This run uses the ASAP7 PDK with modified .lib files. The gates' delay, capacitance and power values were changed, so the results differ from those of the original ASAP7. The other PDK files (.lef, .gds, wire RC) are unchanged.

===== config.mk =====
export PLATFORM = asap7
export DESIGN_NAME = eth_pcs_rx_descrambler
export DESIGN_NICKNAME = d
export VERILOG_FILES = /design/src/rtl/eth_pcs_rx_descrambler.sv
export SDC_FILE = /design/constraint.sdc
export NUM_CORES = 1
export LEC_CHECK = 0
export BUFFER_PORTS_ARGS = -buffer_cell BUFx2_ASAP7_75t_R
export CORE_MARGIN = 1.2
export CORE_UTILIZATION = 52
export CORNER = TC
export CTS_CLUSTER_SIZE = 20
export DETAILED_ROUTE_END_ITERATION = 6
export PLACE_DENSITY = 0.86
export SLEW_MARGIN = 20
export SYNTH_ARGS = -nofsm -noshare
export SYNTH_HDL_FRONTEND = slang
export SYNTH_SLANG_ARGS = --single-unit
export TC_NLDM_LIB_FILES = /design/modified/asap7sc7p5t_AO_RVT_TT_nldm_211120.lib /design/modified/asap7sc7p5t_INVBUF_RVT_TT_nldm_220122.lib /design/modified/asap7sc7p5t_OA_RVT_TT_nldm_211120.lib /design/modified/asap7sc7p5t_SIMPLE_RVT_TT_nldm_211120.lib /design/modified/asap7sc7p5t_SEQ_RVT_TT_nldm_220123.lib

===== constraint.sdc =====
# times in ps, capacitances in fF
create_clock -name i_clk -period 264 [get_ports i_clk]
set_input_delay 39.6 -clock i_clk [delete_from_list [all_inputs] [get_ports i_clk]]
set_output_delay 39.6 -clock i_clk [all_outputs]
set_load 1 [all_outputs]

===== src/rtl/eth_pcs_rx_descrambler.sv =====
// ---------------------------------------------------------------------------
// eth_pcs_rx_descrambler
//
// 10GBASE-R PCS receive descrambler and 66b block assembler.  Sits behind the
// RX gearbox, self-synchronously descrambles the payload with 1 + x^39 + x^58
// and hands complete 66b blocks (2b header + 64b payload) to the 64b/66b
// decoder with a one-cycle valid strobe, gated by block lock.
//
// Optional feature macro: ETH_PCS_RX_DESCR_BYPASS_EN
//   defined   : adds input i_bypass; when high, the payload passes through
//               unmodified while the scrambler history keeps tracking the
//               line, so the path can be switched mid-stream without resync.
//   undefined : no bypass port, payload is always descrambled.
//
// The file also carries eth_pcs_rx_descrambler_chk, a property checker meant
// to be bound or instantiated alongside the block in simulation.
// ---------------------------------------------------------------------------

module eth_pcs_rx_descrambler #(
    parameter int W_DATA      = 32,
    parameter int W_SYNC      = 2,
    parameter int DESCR_ORDER = 58
) (
    input  logic              i_clk,
    input  logic              i_reset,
    input  logic              i_grbx_data_valid,
    input  logic              i_grbx_hdr_valid,
    input  logic [W_SYNC-1:0] i_grbx_hdr,
    input  logic [W_DATA-1:0] i_grbx_data,
    input  logic              i_blk_lock,
`ifdef ETH_PCS_RX_DESCR_BYPASS_EN
    input  logic              i_bypass,
`endif
    output logic              o_blk_valid,
    output logic [W_SYNC-1:0] o_blk_hdr,
    output logic [63:0]       o_blk_data,
    output logic              o_seq_err
);

    // Gearbox words that make up one 64-bit payload (1 or 2).
    localparam int WORDS_PER_BLK = 64 / W_DATA;
    localparam bit SINGLE_WORD   = (WORDS_PER_BLK == 1);
    // Near tap of the polynomial; the far tap equals DESCR_ORDER.
    localparam int TAP_NEAR      = 39;
    // History plus the current word, oldest bit at index 0.
    localparam int EXT_W         = DESCR_ORDER + W_DATA;
    localparam int NEAR_OFFSET   = DESCR_ORDER - TAP_NEAR;

    typedef enum logic [0:0] {
        WAIT_FIRST  = 1'b0,
        WAIT_SECOND = 1'b1
    } state_t;

    // Descramble one word.  ext holds {current word, last DESCR_ORDER received
    // bits}, so the current bit j sits at ext[DESCR_ORDER+j], the bit received
    // 39 positions earlier at ext[j+NEAR_OFFSET] and the one 58 positions
    // earlier at ext[j].  Taps that land inside the current word (only
    // possible for 64-bit words) are picked up naturally from the upper part.
    function automatic logic [W_DATA-1:0] descramble(input logic [EXT_W-1:0] ext);
        logic [W_DATA-1:0] res;
        res = {W_DATA{1'b0}};
        for (int j = 0; j < W_DATA; j++) begin
            res[j] = ext[DESCR_ORDER + j] ^ ext[j + NEAR_OFFSET] ^ ext[j];
        end
        return res;
    endfunction

    state_t                 state_r;
    logic [DESCR_ORDER-1:0] scr_state_r;
    logic [W_DATA-1:0]      blk_buf_r;
    logic [W_SYNC-1:0]      hdr_r;

    logic                   bypass_s;
    logic [EXT_W-1:0]       ext_s;
    logic [DESCR_ORDER-1:0] scr_next_s;
    logic [W_DATA-1:0]      word_out_s;
    logic [63:0]            assembled_s;

`ifdef ETH_PCS_RX_DESCR_BYPASS_EN
    assign bypass_s = i_bypass;
`else
    assign bypass_s = 1'b0;
`endif

    // Scrambled history extended with the incoming word; the next history is
    // simply the newest DESCR_ORDER bits of that vector.
    always_comb begin
        ext_s      = {i_grbx_data, scr_state_r};
        scr_next_s = ext_s[EXT_W-1 -: DESCR_ORDER];
    end

    // Payload word after descrambling, or raw when bypassed.
    always_comb begin
        word_out_s = {W_DATA{1'b0}};
        if (bypass_s) begin
            word_out_s = i_grbx_data;
        end else begin
            word_out_s = descramble(ext_s);
        end
    end

    // Full 64-bit payload as it would look if the current word ends the block.
    generate
        if (WORDS_PER_BLK == 2) begin : g_two_words
            assign assembled_s = {word_out_s, blk_buf_r};
        end else begin : g_one_word
            assign assembled_s = word_out_s;
        end
    endgenerate

    // Scrambler history: tracks every accepted word regardless of lock or
    // framing, which is what makes the descrambler self-synchronising.
    always_ff @(posedge i_clk) begin
        if (i_reset) begin
            scr_state_r <= {DESCR_ORDER{1'b0}};
        end else if (i_grbx_data_valid) begin
            scr_state_r <= scr_next_s;
        end else begin
            scr_state_r <= scr_state_r;
        end
    end

    // Block framing FSM with registered block / error outputs.
    always_ff @(posedge i_clk) begin
        if (i_reset) begin
            state_r     <= WAIT_FIRST;
            blk_buf_r   <= {W_DATA{1'b0}};
            hdr_r       <= {W_SYNC{1'b0}};
            o_blk_valid <= 1'b0;
            o_blk_hdr   <= {W_SYNC{1'b0}};
            o_blk_data  <= 64'h0;
            o_seq_err   <= 1'b0;
        end else begin
            // Strobes are single-cycle unless re-asserted below.
            o_blk_valid <= 1'b0;
            o_seq_err   <= 1'b0;
            if (i_grbx_data_valid) begin
                case (state_r)
                    WAIT_FIRST: begin
                        if (!i_grbx_hdr_valid) begin
                            // Payload word with no block start: drop it.
                            o_seq_err <= 1'b1;
                        end else if (SINGLE_WORD) begin
                            o_blk_valid <= i_blk_lock;
                            o_blk_hdr   <= i_grbx_hdr;
                            o_blk_data  <= assembled_s;
                        end else begin
                            blk_buf_r <= word_out_s;
                            hdr_r     <= i_grbx_hdr;
                            state_r   <= WAIT_SECOND;
                        end
                    end
                    WAIT_SECOND: begin
                        if (i_grbx_hdr_valid) begin
                            // New block started early: lose the partial one
                            // and restart assembly with this word.
                            o_seq_err <= 1'b1;
                            blk_buf_r <= word_out_s;
                            hdr_r     <= i_grbx_hdr;
                        end else begin
                            o_blk_valid <= i_blk_lock;
                            o_blk_hdr   <= hdr_r;
                            o_blk_data  <= assembled_s;
                            state_r     <= WAIT_FIRST;
                        end
                    end
                    default: begin
                        state_r <= WAIT_FIRST;
                    end
                endcase
            end else begin
                state_r <= state_r;
            end
        end
    end

endmodule



===== asap7_excerpts/config.mk =====
# From asap7/config.mk (excerpt)
# A value set with ?= is a default, which the design's own settings replace.
export DONT_USE_CELLS          = *x1p*_ASAP7* *xp*_ASAP7*
export DONT_USE_CELLS          += SDF* ICG*
export PLACE_DENSITY ?= 0.60
export MIN_ROUTING_LAYER       ?= M2
export MIN_CLK_ROUTING_LAYER   ?= M4
export MAX_ROUTING_LAYER       ?= M7

===== asap7_excerpts/tech.lef =====
# From asap7/lef/asap7_tech_1x_201209.lef (excerpt)
LAYER M2
  TYPE ROUTING ;
  DIRECTION HORIZONTAL ;
  WIDTH 0.018 ;
  PITCH 0.045 0.036 ;
END M2
LAYER M3
  TYPE ROUTING ;
  DIRECTION VERTICAL ;
  PITCH 0.036 ;
  WIDTH 0.018 ;
END M3
LAYER M4
  TYPE ROUTING ;
  DIRECTION HORIZONTAL ;
  PITCH 0.048 ;
  WIDTH 0.024 ;
END M4
LAYER M5
  TYPE ROUTING ;
  DIRECTION VERTICAL ;
  PITCH 0.048 ;
  WIDTH 0.024 ;
END M5
LAYER M6
  TYPE ROUTING ;
  DIRECTION HORIZONTAL ;
  PITCH 0.064 ;
  WIDTH 0.032 ;
END M6
LAYER M7
  TYPE ROUTING ;
  DIRECTION VERTICAL ;
  PITCH 0.064 ;
  WIDTH 0.032 ;
  TYPE ROUTING ;
  DIRECTION VERTICAL ;
END M7
# From asap7/lef/asap7sc7p5t_28_R_1x_220121a.lef (excerpt)
SITE asap7sc7p5t
  CLASS CORE ;
  SIZE 0.054 BY 0.270 ;
END asap7sc7p5t

===== asap7_excerpts/setRC.tcl =====
# From asap7/setRC.tcl (excerpt)
# kohm/um and fF/um, for estimates until the routed wires are extracted.
set_layer_rc -layer M2 -resistance 4.62311E-02 -capacitance 1.84542E-01
set_layer_rc -layer M3 -resistance 3.63251E-02 -capacitance 1.53955E-01
set_layer_rc -layer M4 -resistance 2.03083E-02 -capacitance 1.89434E-01
set_layer_rc -layer M5 -resistance 1.93005E-02 -capacitance 1.71593E-01
set_layer_rc -layer M6 -resistance 1.18619E-02 -capacitance 1.76146E-01
set_layer_rc -layer M7 -resistance 1.25311E-02 -capacitance 1.47030E-01
set_wire_rc -signal -resistance 3.23151E-02 -capacitance 1.73323E-01
set_wire_rc -clock -resistance 5.13971E-02 -capacitance 1.44549E-01

===== asap7_excerpts/modified/cells.lib =====
/* modified .lib: these are not the original PDK's values */
/* Excerpt of the modified library that the flow read. It holds, for a selection of cell families,
   the type with the most instances after synthesis of the first run. Some cells of the worst setup
   path after synthesis of the first run are included. Some of that path's arcs have their delay
   table, with only the index points near the path's slews and loads. Where several tables fit an
   arc's edges, the slowest sets its delay; tables that set no delay on this path are left out.
   Further tables are examples, with their first few index points only. Units and nominal
   conditions, the same in each file, are given once. Other cells, attributes and tables are
   omitted. */
/* /design/modified/asap7sc7p5t_AO_RVT_TT_nldm_211120.lib (modified) */
library (asap7sc7p5t_AO_RVT_TT_nldm_211120) {
  delay_model : table_lookup;
  capacitive_load_unit (1,ff);
  leakage_power_unit : "1pW";
  time_unit : "1ps";
  voltage_unit : "1V";
  nom_voltage : 0.7;
  lu_table_template (delay_template_7x7_x1) {
    variable_1 : input_net_transition;
    variable_2 : total_output_net_capacitance;
  }
  cell (AO22x2_ASAP7_75t_R) {
    area : 0.1458;
    leakage_power () {
      value : 151.959;
    }
    pin (Y) {
      direction : output;
      function : "(A1 * A2) + (B1 * B2)";
      timing () {
        related_pin : "A1";
        timing_sense : positive_unate;
        timing_type : combinational;
        cell_rise (delay_template_7x7_x1) {
          index_1 ("5, 10, 20");
          index_2 ("1.44, 2.88, 5.76");
          values ( \
            "29.9754, 35.1367, 43.951", \
            "31.5828, 36.7396, 45.5532", \
            "34.7795, 39.9285, 48.7423" \
          );
        }
      }
    }
    pin (A1) {
      direction : input;
      capacitance : 0.47448;
      rise_capacitance : 0.47448;
      fall_capacitance : 0.473508;
    }
    pin (A2) {
      direction : input;
      capacitance : 0.519571;
      rise_capacitance : 0.513468;
      fall_capacitance : 0.519571;
    }
    pin (B1) {
      direction : input;
      capacitance : 0.507881;
      rise_capacitance : 0.507881;
      fall_capacitance : 0.500102;
    }
    pin (B2) {
      direction : input;
      capacitance : 0.543949;
      rise_capacitance : 0.543921;
      fall_capacitance : 0.543949;
    }
  }
}
/* /design/modified/asap7sc7p5t_INVBUF_RVT_TT_nldm_220122.lib (modified) */
library (asap7sc7p5t_INVBUF_RVT_TT_nldm_211120) {
  lu_table_template (delay_template_7x7_x1) {
    variable_1 : input_net_transition;
    variable_2 : total_output_net_capacitance;
  }
  cell (BUFx2_ASAP7_75t_R) {
    area : 0.0729;
    leakage_power () {
      value : 98.2267;
    }
    pin (Y) {
      direction : output;
      function : "A";
      timing () {
        related_pin : "A";
        timing_sense : positive_unate;
        timing_type : combinational;
        cell_fall (delay_template_7x7_x1) {
          index_1 ("20, 40");
          index_2 ("2.88, 5.76, 11.52, 23.04");
          values ( \
            "32.4511, 38.7388, 50.5734, 73.3942", \
            "40.4401, 46.8339, 58.5923, 81.3116" \
          );
        }
      }
    }
    pin (A) {
      direction : input;
      capacitance : 0.747991;
      rise_capacitance : 0.747991;
      fall_capacitance : 0.747922;
    }
  }
  cell (INVx1_ASAP7_75t_R) {
    area : 0.04374;
    leakage_power () {
      value : 24.0446;
    }
    pin (Y) {
      direction : output;
      function : "!A";
      timing () {
        related_pin : "A";
        timing_sense : negative_unate;
        timing_type : combinational;
        cell_rise (delay_template_7x7_x1) {
          index_1 ("5, 10, 20");
          index_2 ("0.72, 1.44");
          values ( \
            "8.35765, 11.9079", \
            "10.5262, 14.0552", \
            "14.0278, 18.475" \
          );
        }
      }
    }
    pin (A) {
      direction : input;
      capacitance : 0.762511;
      rise_capacitance : 0.762511;
      fall_capacitance : 0.762166;
    }
  }
}
/* /design/modified/asap7sc7p5t_OA_RVT_TT_nldm_211120.lib (modified) */
library (asap7sc7p5t_OA_RVT_TT_nldm_211120) {
  lu_table_template (delay_template_7x7_x1) {
    variable_1 : input_net_transition;
    variable_2 : total_output_net_capacitance;
  }
  power_lut_template (power_template_7x7_x1) {
    variable_1 : input_transition_time;
    variable_2 : total_output_net_capacitance;
  }
  cell (OA211x2_ASAP7_75t_R) {
    area : 0.11664;
    leakage_power () {
      value : 141.017;
    }
    pin (Y) {
      direction : output;
      function : "(A1 * B * C) + (A2 * B * C)";
      timing () {
        related_pin : "B";
        timing_sense : positive_unate;
        timing_type : combinational;
        when : "(A1 * A2 * C)";
        cell_fall (delay_template_7x7_x1) {
          index_1 ("5, 10, 20, 40");
          index_2 ("1.44, 2.88, 5.76");
          values ( \
            "62.8111, 69.9874, 81.4937", \
            "65.9354, 73.1718, 84.6103", \
            "71.8431, 79.0446, 90.5606", \
            "85.4328, 92.5391, 104.146" \
          );
        }
      }
      internal_power () {
        related_pin : "C";
        when : "(!A1 * A2 * B)";
        rise_power (power_template_7x7_x1) {
          index_1 ("5, 10, 20");
          index_2 ("1.44, 2.88");
          values ( \
            "0.184276, 0.190328", \
            "0.182345, 0.188535", \
            "0.180971, 0.186685" \
          );
        }
      }
    }
    pin (A1) {
      direction : input;
      capacitance : 0.614996;
      rise_capacitance : 0.608735;
      fall_capacitance : 0.614996;
    }
    pin (A2) {
      direction : input;
      capacitance : 0.651304;
      rise_capacitance : 0.65098;
      fall_capacitance : 0.651304;
    }
    pin (B) {
      direction : input;
      capacitance : 0.496203;
      rise_capacitance : 0.496203;
      fall_capacitance : 0.488312;
    }
    pin (C) {
      direction : input;
      capacitance : 0.509612;
      rise_capacitance : 0.509612;
      fall_capacitance : 0.498779;
    }
  }
}
/* /design/modified/asap7sc7p5t_SIMPLE_RVT_TT_nldm_211120.lib (modified) */
library (asap7sc7p5t_SIMPLE_RVT_TT_nldm_211120) {
  lu_table_template (delay_template_7x7_x1) {
    variable_1 : input_net_transition;
    variable_2 : total_output_net_capacitance;
  }
  power_lut_template (power_template_7x7_x1) {
    variable_1 : input_transition_time;
    variable_2 : total_output_net_capacitance;
  }
  cell (AND3x1_ASAP7_75t_R) {
    area : 0.08748;
    leakage_power () {
      value : 92.6992;
    }
    pin (Y) {
      direction : output;
      function : "(A * B * C)";
      timing () {
        related_pin : "A";
        timing_sense : positive_unate;
        timing_type : combinational;
        cell_rise (delay_template_7x7_x1) {
          index_1 ("5, 10, 20");
          index_2 ("0.72, 1.44");
          values ( \
            "31.5406, 36.9873", \
            "33.4066, 38.9213", \
            "37.5337, 42.89" \
          );
        }
      }
    }
    pin (A) {
      direction : input;
      capacitance : 0.619243;
      rise_capacitance : 0.618557;
      fall_capacitance : 0.619243;
    }
    pin (B) {
      direction : input;
      capacitance : 0.580666;
      rise_capacitance : 0.580666;
      fall_capacitance : 0.568156;
    }
    pin (C) {
      direction : input;
      capacitance : 0.579904;
      rise_capacitance : 0.579904;
      fall_capacitance : 0.566241;
    }
  }
  cell (NAND2x1_ASAP7_75t_R) {
    area : 0.08748;
    leakage_power () {
      value : 42.8807;
    }
    pin (Y) {
      direction : output;
      function : "(!A) + (!B)";
      timing () {
        related_pin : "A";
        timing_sense : negative_unate;
        timing_type : combinational;
        cell_rise (delay_template_7x7_x1) {
          index_1 ("5, 10, 20");
          index_2 ("0.72, 1.44");
          values ( \
            "18.4712, 23.7475", \
            "21.5246, 26.9741", \
            "28.0362, 33.383" \
          );
        }
      }
    }
    pin (A) {
      direction : input;
      capacitance : 1.39616;
      rise_capacitance : 1.39616;
      fall_capacitance : 1.3451;
    }
    pin (B) {
      direction : input;
      capacitance : 1.39637;
      rise_capacitance : 1.39427;
      fall_capacitance : 1.39637;
    }
  }
  cell (NOR2x1_ASAP7_75t_R) {
    area : 0.08748;
    leakage_power () {
      value : 74.6771;
    }
    pin (Y) {
      direction : output;
      function : "(!A * !B)";
      timing () {
        related_pin : "A";
        timing_sense : negative_unate;
        timing_type : combinational;
        cell_rise (delay_template_7x7_x1) {
          index_1 ("5, 10");
          index_2 ("0.72, 1.44, 2.88");
          values ( \
            "19.0871, 24.8571, 36.224", \
            "22.1793, 27.9949, 39.4209" \
          );
        }
      }
    }
    pin (A) {
      direction : input;
      capacitance : 1.34182;
      rise_capacitance : 1.29142;
      fall_capacitance : 1.34182;
    }
    pin (B) {
      direction : input;
      capacitance : 1.36302;
      rise_capacitance : 1.36302;
      fall_capacitance : 1.35971;
    }
  }
  cell (OR4x1_ASAP7_75t_R) {
    area : 0.10206;
    leakage_power () {
      value : 45.3017;
    }
    pin (Y) {
      direction : output;
      function : "(A) + (B) + (C) + (D)";
      timing () {
        related_pin : "C";
        timing_sense : positive_unate;
        timing_type : combinational;
        cell_fall (delay_template_7x7_x1) {
          index_1 ("20, 40");
          index_2 ("0.72, 1.44");
          values ( \
            "55.0516, 60.8127", \
            "60.4918, 66.2345" \
          );
        }
      }
    }
    pin (A) {
      direction : input;
      capacitance : 0.620022;
      rise_capacitance : 0.620022;
      fall_capacitance : 0.616198;
    }
    pin (B) {
      direction : input;
      capacitance : 0.573929;
      rise_capacitance : 0.562717;
      fall_capacitance : 0.573929;
    }
    pin (C) {
      direction : input;
      capacitance : 0.569688;
      rise_capacitance : 0.55851;
      fall_capacitance : 0.569688;
    }
    pin (D) {
      direction : input;
      capacitance : 0.589921;
      rise_capacitance : 0.576984;
      fall_capacitance : 0.589921;
    }
  }
  cell (XNOR2x2_ASAP7_75t_R) {
    area : 0.16038;
    leakage_power () {
      value : 172.672;
    }
    pin (Y) {
      direction : output;
      function : "(A * B) + (!A * !B)";
      timing () {
        related_pin : "A";
        timing_sense : positive_unate;
        timing_type : combinational;
        when : "B";
        cell_rise (delay_template_7x7_x1) {
          index_1 ("5, 10, 20");
          index_2 ("1.44, 2.88");
          values ( \
            "27.4832, 32.1214", \
            "28.9323, 33.5699", \
            "31.7538, 36.376" \
          );
        }
      }
      internal_power () {
        related_pin : "B";
        when : "!A";
        rise_power (power_template_7x7_x1) {
          index_1 ("5, 10");
          index_2 ("1.44, 2.88, 5.76");
          values ( \
            "0.53866, 0.547282, 0.555754", \
            "0.534305, 0.54257, 0.550732" \
          );
        }
      }
    }
    pin (A) {
      direction : input;
      capacitance : 1.37144;
      rise_capacitance : 1.36543;
      fall_capacitance : 1.37144;
    }
    pin (B) {
      direction : input;
      capacitance : 1.32589;
      rise_capacitance : 1.32589;
      fall_capacitance : 1.17844;
    }
  }
}
/* /design/modified/asap7sc7p5t_SEQ_RVT_TT_nldm_220123.lib (modified) */
library (asap7sc7p5t_SEQ_RVT_TT_nldm_220123) {
  lu_table_template (delay_template_7x7) {
    variable_1 : input_net_transition;
    variable_2 : total_output_net_capacitance;
  }
  power_lut_template (passive_power_template_7x1) {
    variable_1 : input_transition_time;
  }
  cell (DFFHQNx1_ASAP7_75t_R) {
    area : 0.2916;
    leakage_power () {
      value : 105.679;
    }
    pin (QN) {
      direction : output;
      function : "IQN";
      timing () {
        related_pin : "CLK";
        timing_sense : non_unate;
        timing_type : rising_edge;
        cell_fall (delay_template_7x7) {
          index_1 ("5, 10");
          index_2 ("0.72, 1.44, 2.88");
          values ( \
            "52.206, 58.2235, 67.7866", \
            "54.2056, 60.2215, 69.7856" \
          );
        }
      }
    }
    pin (CLK) {
      direction : input;
      capacitance : 0.655136;
      rise_capacitance : 0.654764;
      fall_capacitance : 0.655136;
      internal_power () {
        when : "(!D * !QN)";
        fall_power (passive_power_template_7x1) {
          index_1 ("5, 10");
          values ( \
            "0.453331, 0.45062" \
          );
        }
      }
    }
    pin (D) {
      direction : input;
      capacitance : 0.771174;
      rise_capacitance : 0.771174;
      fall_capacitance : 0.766874;
    }
    ff (IQN,IQNN) {
      clocked_on : "CLK";
      next_state : "!D";
    }
  }
}

# results with the modified .lib
# Cells and area after synthesis of the first run, for the excerpt's cell types
# synth_cells_by_type
lib_cell	n	total_area_um2
DFFHQNx1	161	46.948
INVx1	130	5.686
OA211x2	94	10.964
NAND2x1	60	5.249
XNOR2x2	59	9.462
NOR2x1	36	3.149
OR4x1	35	3.572
BUFx2	29	2.114
AO22x2	11	1.604
AND3x1	3	0.262
types not in the excerpt (16)	109	13.195
all cells	727	102.206

# Cell delays on the worst setup path before layout of the first run
# OpenSTA, ideal clock, no wires.
# synth_path_start
path_kind	register to register
launch_clock_arrival_ps	0.0
# synth_path_arcs
lib_cell	arc	edge_in_out	input_slew_ps	load_fF	cell_delay_ps	out_arrival_ps
DFFHQNx1	CLK -> QN	rise -> fall	0.0	1.51	56.7	56.7
BUFx2	A -> Y	fall -> fall	29.2	6.28	43.5	100.2
BUFx2	A -> Y	fall -> fall	31.0	6.49	44.7	144.9
OR4x1	C -> Y	fall -> fall	31.9	0.49	56.4	201.4
OA211x2	B -> Y	fall -> fall	17.7	0.77	67.1	268.5
# synth_capture
arrival_ps	268.5
required_ps	254.2
setup_slack_ps	-14.3

# results with the modified .lib
==> results.ini, run 1 <==
[cts]
cts_num_sinks=161
clkLatencyLatePin_ps=130
clk_pin_slew_ps=26
cts_buffers=17
htreeDepth=4
cts_buffer_depth=2
root_buffer=BUFx4
cts_tree=built

[finish]
final_nets=976
diodes=0
final_common_cell=DFFHQNx1
final_cell_mix=160 x DFFHQNx1, 124 x INVx1, 113 x BUFx2
ff_latch_area_um2=46.96
final_cells=1052
fillCellCount=806
multi_input_area_um2=44.50
syn_to_final_growth_pct=26.03
final_layout_size_suffix_gt1_share_pct=51.26

[power_and_ir_drop]
total_power_uw=1623
pwr-share-seq_pct=39.8
internal-power_uw=1026
powerDensity_mw_per_mm2=12600
peakVddDrop_mv=5.043
p_switching_uw=596.1
clock_power_share_pct=41.8
p_leak_uw=0.08080
p_comb_share_pct=18.4
netSwitchingFraction_pct=36.74

[placed_design]
dp_hpwl_um=1443
place_congestion=0.5372
io_buffer_count=106
dp.cells=914

[routing]
drc_errors=0
wl_m2_um=806
wl_per_cell_um=2.075
drt_iter0_drc=243
dr.pass1.iters=4
drt_wl_total_um=2183
wl_m4_um=216
ant_nets=0
wl_m3_um=1090
via_per_inst=6.793
vias=7146

[global_routing]
grtUsageTotal_pct=9.254
grt_max_degree=70
grt_pass1_wl_um=3180
grt_overflow=0
grt_pass1_vias=6397

[sta]
tightestPinTransition_ps=106.3
fmax_mhz=3326
slew_headroom_pct=66.79
setup_ws_ps=-36.68
setup_violations=134
slew_viol_final=0
fin_skew_ps=17.21
rsz0062_at_grt=yes
hold_viol_final=0
tns_ps=-2349
period_share_pct=113.9
min_period_ps=300.7

[critical_path]
endpoint_kind=flip-flop
critical_path_peak_fanout=18
critical_path_class=flip-flop to flip-flop
critPathMaxStageDelay_ps=88
critPathArrivalTime_ps=418
cp_slowest_cell=DFFHQNx2
cp-start-kind=flip-flop
worstPathRequired_ps=381
crit_chain=BUFx4, OR4x1, OA211x2

[die]
rows=51
num_io_pins=107
core_um2=191.8
die_w_um=16.42
die_y_um=16.42
start_util_pct=53.28
die_area_um2=269.6

[synthesis]
synth-seq-area-share_pct=45.93
synth_nets=766
yosysWarnings=1
synthCells=727
syn_area_per_cell_um2=0.1406
ys_seq_elements=161
ys_types=26
synth_area_um2=102.2

[outcome]
violations=negative setup slack
status=finished with violations

[run]
maxCapViolCount=0

[min_path]
hp-class=input port to flip-flop

## cell usage after synthesis
master    number  area, um^2
BUFx6f         8       1.166
AND4x2         1      0.1166
OAI22x1       28       4.082
BUFx12f        2      0.5249
XNOR2x2       59       9.462
AND3x1         3      0.2624
OA21x2         2      0.2041
NOR2x1        36       3.149
AO22x1         7      0.9185
OR2x2         15       1.312
AO22x2        11       1.604
INVx1        130       5.686
AO21x1         9      0.7873
AO21x2        10       1.021
OR4x1         35       3.572
NAND2x2        1      0.1458
DFFHQNx1     161       46.95
BUFx4f         6      0.6998
NAND2x1       60       5.249
INVx3          2      0.1458
BUFx3         10      0.8748
OA211x2       94       10.96
NOR2x2         1      0.1458
OR3x1          1     0.08748
BUFx2         29       2.114
XOR2x2         6      0.9623
## power groups by stage
stage,Sequential [uW],Combinational (uW),Clock (uW)
final,646,299,677
after global routing,649,310,702
after CTS,646,288,677
after detailed placement,670,266,0
after global placement,669,264,0
after floorplan,666,217,0
## state kept, by name, indices dropped and copies added (netlist names)
name / count
o_blk_hdr: 2
hdr_r: 2
o_blk_valid: 1
scr_state_r: 58
o_seq_err: 1
state_r: 1
o_blk_data: 64
blk_buf_r: 32
## final cells by class
class                      count  share of cell area [%]
tap                          102                   2.309
clock buffer                  20                   3.169
sequential                   161                   36.46
timing repair buffer         243                   17.26
inverter                     132                   4.618
clock inverter                12                   1.641
multi-input combinational    382                   34.54
## what timing repair did
| action | 4_1_cts | 5_1_grt |
|---|---|---|
| hold endpoints to repair | 45 | 18 |
| pin swaps | 9 | 9 |
| endpoints found under the setup margin | 134 | 135 |
| setup buffers | 16 | 7 |
| cloned | 0 | 8 |
| gates resized for setup | 82 | 16 |
| hold buffers | 57 | 18 |
## per-stage QoR
stage / worst slack (ps) / instance area, um^2 / hold slack, ps / utilization [%]
2_1_floorplan: -4.892 / 102.3 / 48.04 / -
3_3_place_gp: -27.21 / 112.1 / 70.45 / 58.46
3_5_place_dp: -30.73 / 112.1 / 70.95 / 58.46
4_1_cts: -20.41 / 125.5 / 0.6371 / 65.41
5_1_grt: -38.70 / 128.8 / 0.5972 / 67.15
6_report: -36.68 / 128.8 / 4.791 / 67.15
## cell families after synthesis
family                    Yosys count  share of synthesized area, %
AOI/OAI and AO/OA                 161                         19.16
xor gates and xnor gates           65                         10.20
buffers and inverters             187                         10.97
DFF                               161                         45.93
and+or+nand+nor                   153                         13.74
## layer usage
layer	global-route usage [%]	share of wire, %	vias up
M1	-	-	2811
M2	21.10	37	3803
M3	18.38	50	454
M4	2.839	9.9	78
M5	2.831	3.2	0
M6	0	0	0
M7	0	0	-
## final timing paths
path                   startpoint        endpoint  slack [ps]  cells past startpoint
setup reg to reg          state_r   o_blk_data[9]         -37                      3
hold / removal    i_grbx_data[31]  o_blk_data[63]           5                      4
hold reg to reg     blk_buf_r[19]   blk_buf_r[19]          75                      1
setup / recovery          state_r   o_blk_data[9]         -37                      3
## critical path: cells and delay by family (launching register included)
family,cells,cell delay (ps)
AOI/OAI and AO/OA,1,71
and+or+nand+nor,1,62
DFF,1,88
buffers and inverters,1,63
No activity file was read; power rests on OpenSTA's default activity.
==> run 2, diff against run 1 <==
--- a/config.mk
+++ b/config.mk
@@ -6,12 +6,14 @@
 export NUM_CORES = 1
 export LEC_CHECK = 0
 export BUFFER_PORTS_ARGS = -buffer_cell BUFx2_ASAP7_75t_R
+export CELL_PAD_IN_SITES_DETAIL_PLACEMENT = 1
+export CELL_PAD_IN_SITES_GLOBAL_PLACEMENT = 1
 export CORE_MARGIN = 1.2
-export CORE_UTILIZATION = 52
+export CORE_UTILIZATION = 42
 export CORNER = TC
 export CTS_CLUSTER_SIZE = 20
 export DETAILED_ROUTE_END_ITERATION = 6
-export PLACE_DENSITY = 0.86
+export PLACE_DENSITY = 0.87
 export SLEW_MARGIN = 20
 export SYNTH_ARGS = -nofsm -noshare
 export SYNTH_HDL_FRONTEND = slang
==> constraint.sdc (replaced) <==
# times in ps, capacitances in fF
create_clock -name i_clk -period 264 [get_ports i_clk]
set_input_delay 39.6 -clock i_clk [delete_from_list [all_inputs] [get_ports i_clk]]
set_output_delay 39.6 -clock i_clk [all_outputs]
set_load 10 [all_outputs]
# results with the modified .lib
==> results.ini, run 2 (synthesized netlist as in run 1, its figures left out) <==
[sta]
setup_violations=135  ; +0.75%
period_share_pct=116.9  ; +3.0 points
slew_headroom_pct=67.08  ; +0.30 points
tightestPinTransition_ps=105.3  ; -0.9473 ps
fin_skew_ps=9.756  ; -7.450 ps
slew_viol_final=0  ; unchanged
setup_ws_ps=-44.50  ; -7.820 ps
rsz0062_at_grt=yes
min_period_ps=308.5  ; +7.820 ps
hold_viol_final=0  ; unchanged
fmax_mhz=3241  ; -2.5%

[cts]
root_buffer=BUFx4
cts_num_sinks=161  ; unchanged
cts_buffer_depth=2  ; unchanged
cts_buffers=17  ; unchanged
clkLatencyLatePin_ps=125  ; -5 ps
htreeDepth=4  ; unchanged
cts_tree=built
clk_pin_slew_ps=26  ; about the same

[power_and_ir_drop]
powerDensity_mw_per_mm2=12790  ; +1.6%
netSwitchingFraction_pct=38.51  ; +1.8 points
peakVddDrop_mv=5.527  ; +9.6%
p_switching_uw=662.4  ; +11%
clock_power_share_pct=41.7  ; about the same
p_leak_uw=0.09220  ; +14%
pwr-share-seq_pct=37.7  ; -2.1 points
p_comb_share_pct=20.6  ; +2.2 points
internal-power_uw=1058  ; +3.0%

[routing]
ant_nets=0  ; unchanged
dr.pass1.iters=4  ; unchanged
drc_errors=0  ; unchanged
drt_iter0_drc=150  ; -38%
drt_wl_total_um=2632  ; +21%
wl_per_cell_um=2.469  ; +19%
via_per_inst=6.972  ; +2.6%
vias=7432  ; +4.0%

[global_routing]
grt_overflow=0  ; unchanged
grt_max_degree=59  ; -16%
grt_pass1_vias=7138  ; +12%
grt_pass1_wl_um=3893  ; +22%
grtUsageTotal_pct=9.520  ; +0.27 points

[critical_path]
startpoint=state_r
worstPathRequired_ps=368  ; -14 ps
critPathArrivalTime_ps=412  ; -6 ps
endpoint_kind=flip-flop
critical_path_class=flip-flop to flip-flop
cp-start-kind=flip-flop
critical_path_peak_fanout=9  ; -9
r2r-start=state_r

[placed_design]
dp.cells=933  ; +2.1%
io_buffer_count=106  ; unchanged
place_congestion=0.5348  ; -0.45%
place_area_um2=112.6  ; +0.44%
dp_hpwl_um=1599  ; +11%
place_ws_ps=-32.39  ; -1.657 ps

[finish]
final_layout_size_suffix_gt1_share_pct=55.99  ; +4.7 points
final_cell_mix=161 x DFFHQNx1, 98 x BUFx2, 94 x OA211x2, 94 x BUFx6f, 89 x INVx1
diodes=0  ; unchanged
reg_top3=o_blk_data: 64 flops, scr_state_r: 58 flops, blk_buf_r: 32 flops
final_nets=978  ; +0.20%
final_common_cell=DFFHQNx1
syn_to_final_growth_pct=31.54
stdcell_area_um2=134.4  ; +4.4%
regMostFlops=o_blk_data
utilization_pct=56.17  ; -11 points
largest_reg_flops=64  ; unchanged
final_cells=1066  ; +1.3%

[die]
die_area_um2=324.0  ; +20%
die_w_um=18.00  ; +9.6%
die_y_um=18.00  ; +9.6%
num_io_pins=107  ; unchanged
core_um2=239.3  ; +25%
rows=57  ; +12%
start_util_pct=42.70  ; -11 points

[run]
maxCapViolCount=0  ; unchanged

[min_path]
min_from=i_grbx_data[24]
hp-class=input port to flip-flop

[outcome]
status=finished with violations
violations=negative setup slack

## run 2: cell count changes in the layout (fill, tap and decap cells not counted), sizes merged
cell and delta:
CKINVDC +2, AND4 -3, INV -3, BUF +6
## run 2: stage by stage
step                      power (uW)  setup TNS (ps)  hold WS (ps)
after floorplan                918.3          -108.3         48.04
final                           1720           -3691         4.086
after global placement         970.9           -2075         70.40
after detailed placement       974.6           -2161         71.03
after CTS                       1710           -3210       0.09867
after global routing            1759           -4727        0.3783
## run 2: area by class of cell
type | count | area [um^2]
Tap cell | 114 | 3.324
Clock buffer | 21 | 4.403
Timing Repair Buffer | 248 | 26.49
Inverter | 132 | 6.474
Clock inverter | 11 | 2.508
Fill cell | 1542 | 104.9
Multi-Input combinational cell | 379 | 44.29
Sequential cell | 161 | 46.95
## run 2: routing by layer
layer  vias up  GRT usage (%)  routed length [um]
M6           0              0                   0
M5           0          2.696                  86
M3         424          20.80                1388
M4          76          2.326                 184
M2        4125          20.23                 972
M7           -              0                   0
M1        2807              -                   -
## run 2: final timing paths
check / to / slack (ps) / cells past startpoint
max reg2reg: o_blk_data[31] / -45 / 6
min reg2reg: blk_buf_r[25] / 75 / 1
max: o_blk_data[31] / -45 / 6
min: scr_state_r[50] / 4 / 3
## run 2: worst max-delay path: stages (launching register included)
cell      delay, ps
DFFHQNx1         75
BUFx3            36
INVx3            13
AND3x4           54
BUFx3            33
BUFx6f           26
OA211x2          50
## run 2: repair_timing
action,CTS,global route
cloned,8,3
pin swaps,8,19
resized for setup,207,9
hold buffers,57,3
setup buffers,20,10
hold endpoints to repair,44,3
setup endpoints to repair,133,134
## run 2: power groups by stage
stage / registers, uW / logic [uW] / clock network [uW]
6_report: 649 / 354 / 718
5_1_grt: 651 / 364 / 744
4_1_cts: 648 / 346 / 716
3_5_place_dp: 670 / 305 / 0
3_3_place_gp: 669 / 302 / 0
2_1_floorplan: 666 / 252 / 0
==> run 3, diff against run 2 <==
--- a/config.mk
+++ b/config.mk
@@ -14,6 +14,7 @@
 export CTS_CLUSTER_SIZE = 20
 export DETAILED_ROUTE_END_ITERATION = 6
 export PLACE_DENSITY = 0.87
+export SKIP_CTS_REPAIR_TIMING = 1
 export SLEW_MARGIN = 20
 export SYNTH_ARGS = -nofsm -noshare
 export SYNTH_HDL_FRONTEND = slang
# results with the modified .lib
==> results.ini, run 3 (synthesized netlist as in run 1, its figures left out) <==
[finish]
regMostFlops=o_blk_data
final_layout_size_suffix_gt1_share_pct=55.49  ; -0.50 points
final_cells=1062  ; -0.38%
largest_reg_flops=64  ; unchanged
final_nets=974  ; -0.41%
utilization_pct=56.02  ; -0.15 points
final_common_cell=DFFHQNx1
final_cell_mix=161 x DFFHQNx1, 97 x BUFx2, 94 x OA211x2, 94 x BUFx6f, 91 x INVx1
reg_top3=o_blk_data: 64 flops, scr_state_r: 58 flops, blk_buf_r: 32 flops
syn_to_final_growth_pct=31.20
diodes=0  ; unchanged

[sta]
rsz0062_at_grt=yes
min_period_ps=308.7  ; +0.1876 ps
tightestPinTransition_ps=99.09  ; -6.245 ps
setup_ws_ps=-44.69  ; -0.1876 ps
slew_headroom_pct=69.03  ; +2.0 points
fmax_mhz=3240  ; about the same
hold_viol_final=0  ; unchanged
fin_skew_ps=9.670  ; -0.08588 ps
setup_violations=135  ; unchanged
period_share_pct=116.9  ; about the same
slew_viol_final=0  ; unchanged

[placed_design]
place_congestion=0.5348  ; unchanged
io_buffer_count=106  ; unchanged
dp.cells=933  ; unchanged
dp_hpwl_um=1599  ; unchanged
place_ws_ps=-32.39  ; unchanged

[power_and_ir_drop]
powerDensity_mw_per_mm2=12840  ; +0.33%
p_leak_uw=0.09157  ; -0.68%
pwr-share-seq_pct=37.7  ; about the same
peakVddDrop_mv=5.509  ; -0.32%
p_switching_uw=664.4  ; +0.30%
netSwitchingFraction_pct=38.60  ; +0.090 points
internal-power_uw=1057  ; about the same
p_comb_share_pct=20.5  ; about the same
total_power_uw=1721  ; about the same
clock_power_share_pct=41.8  ; about the same

[critical_path]
crit_chain=BUFx3, INVx3, AND3x4, BUFx6f, BUFx6f, OA211x2
worstPathRequired_ps=369  ; about the same
endpoint_kind=flip-flop
critical_path_peak_fanout=5  ; -4
cp_slowest_cell=DFFHQNx1
critPathMaxStageDelay_ps=77  ; +2 ps
crit_top_cell=BUFx6f
critical_path_class=flip-flop to flip-flop
critical_path_buf_inv_count=4  ; unchanged
cp_top_family=buffers and inverters
critPathArrivalTime_ps=413  ; about the same
cp-start-kind=flip-flop

[die]
rows=57  ; unchanged
start_util_pct=42.70  ; unchanged
num_io_pins=107  ; unchanged
die_w_um=18.00  ; unchanged
die_area_um2=324.0  ; unchanged
core_um2=239.3  ; unchanged
die_y_um=18.00  ; unchanged

[cts]
cts_buffers=17  ; unchanged
clkLatencyLatePin_ps=126  ; about the same
cts_num_sinks=161  ; unchanged
cts_tree=built
clk_pin_slew_ps=28  ; +2 ps
cts_buffer_depth=2  ; unchanged
root_buffer=BUFx4
htreeDepth=4  ; unchanged

[routing]
via_per_inst=7.019  ; +0.67%
drc_errors=0  ; unchanged
vias=7454  ; +0.30%
ant_nets=0  ; unchanged
dr.pass1.iters=4  ; unchanged
drt_iter0_drc=175  ; +17%
wl_per_cell_um=2.494  ; +1.0%
drt_wl_total_um=2649  ; +0.65%

[outcome]
status=finished with violations
violations=negative setup slack

[global_routing]
grt_overflow=0  ; unchanged
grt_max_degree=59  ; unchanged
grtUsageTotal_pct=8.310  ; -1.2 points
grt_pass1_vias=6424  ; -10%
grt_pass1_wl_um=3390  ; -13%

[min_path]
hp-class=input port to flip-flop

[run]
maxCapViolCount=0  ; unchanged

==> run 3: cell count changes in the layout (fill, tap and decap cells not counted) <==
cell    before  now
INVx2       40   38
AND4x1       0    1
BUFx4        3    1
BUFx2       98   97
BUFx3       51   48
AND4x2       1    2
INVx1       89   91
==> run 3: power by group through the flow <==
| stage | sequential (uW) | clock [uW] | combinational (uW) |
|---|---|---|---|
| 2_1_floorplan | 666 | 0 | 252 |
| 3_3_place_gp | 669 | 0 | 302 |
| 3_5_place_dp | 670 | 0 | 305 |
| 4_1_cts | 647 | 716 | 307 |
| 5_1_grt | 651 | 745 | 364 |
| 6_report | 648 | 720 | 353 |
==> run 3: final timing paths <==
kind | depth (start not counted) | from | slack [ps] | endpoint
max | 6 | state_r | -45 | o_blk_data[28]
min | 3 | i_grbx_data[27] | 2 | scr_state_r[53]
max reg2reg | 6 | state_r | -45 | o_blk_data[28]
min reg2reg | 1 | blk_buf_r[25] | 75 | blk_buf_r[25]
==> run 3: final cells by class <==
cell class / instances / area [um^2]
clock buffers: 21 / 4.403
clock inverters: 11 / 2.508
inverters: 132 / 6.444
repair buffers: 242 / 25.95
multi-input cells: 381 / 44.51
fillers: 1531 / 105.3
well taps: 114 / 3.324
flip-flops and latches: 161 / 46.95
==> run 3: routing by layer <==
metal	part of all wire [%]	vias to the layer above	wire length, um	GRT usage [%]
M5	2.7	0	71	2.821
M4	7.1	83	188	2.591
M1	-	2804	-	-
M2	37	4157	979	18.54
M7	0	-	0	0
M6	0	0	0	0
M3	53	410	1410	16.65
==> run 3: per-stage QoR <==
| step | hold WS, ps | setup TNS (ps) | area, um^2 |
|---|---|---|---|
| after floorplan | 48.04 | -108.3 | 102.3 |
| after global placement | 70.40 | -2075 | 112.6 |
| after detailed placement | 71.03 | -2161 | 112.6 |
| after CTS | -64.40 | -3315 | 119.6 |
| after global routing | -2.397 | -4850 | 134.1 |
| final | 2.355 | -3877 | 134.1 |
==> run 3: worst register-to-register path: cells and delay by family, from the launching register on <==
kind	cells	stage delay, ps
simple gates	1	58
flops	1	77
compound gates	1	48
buf+inv	4	106
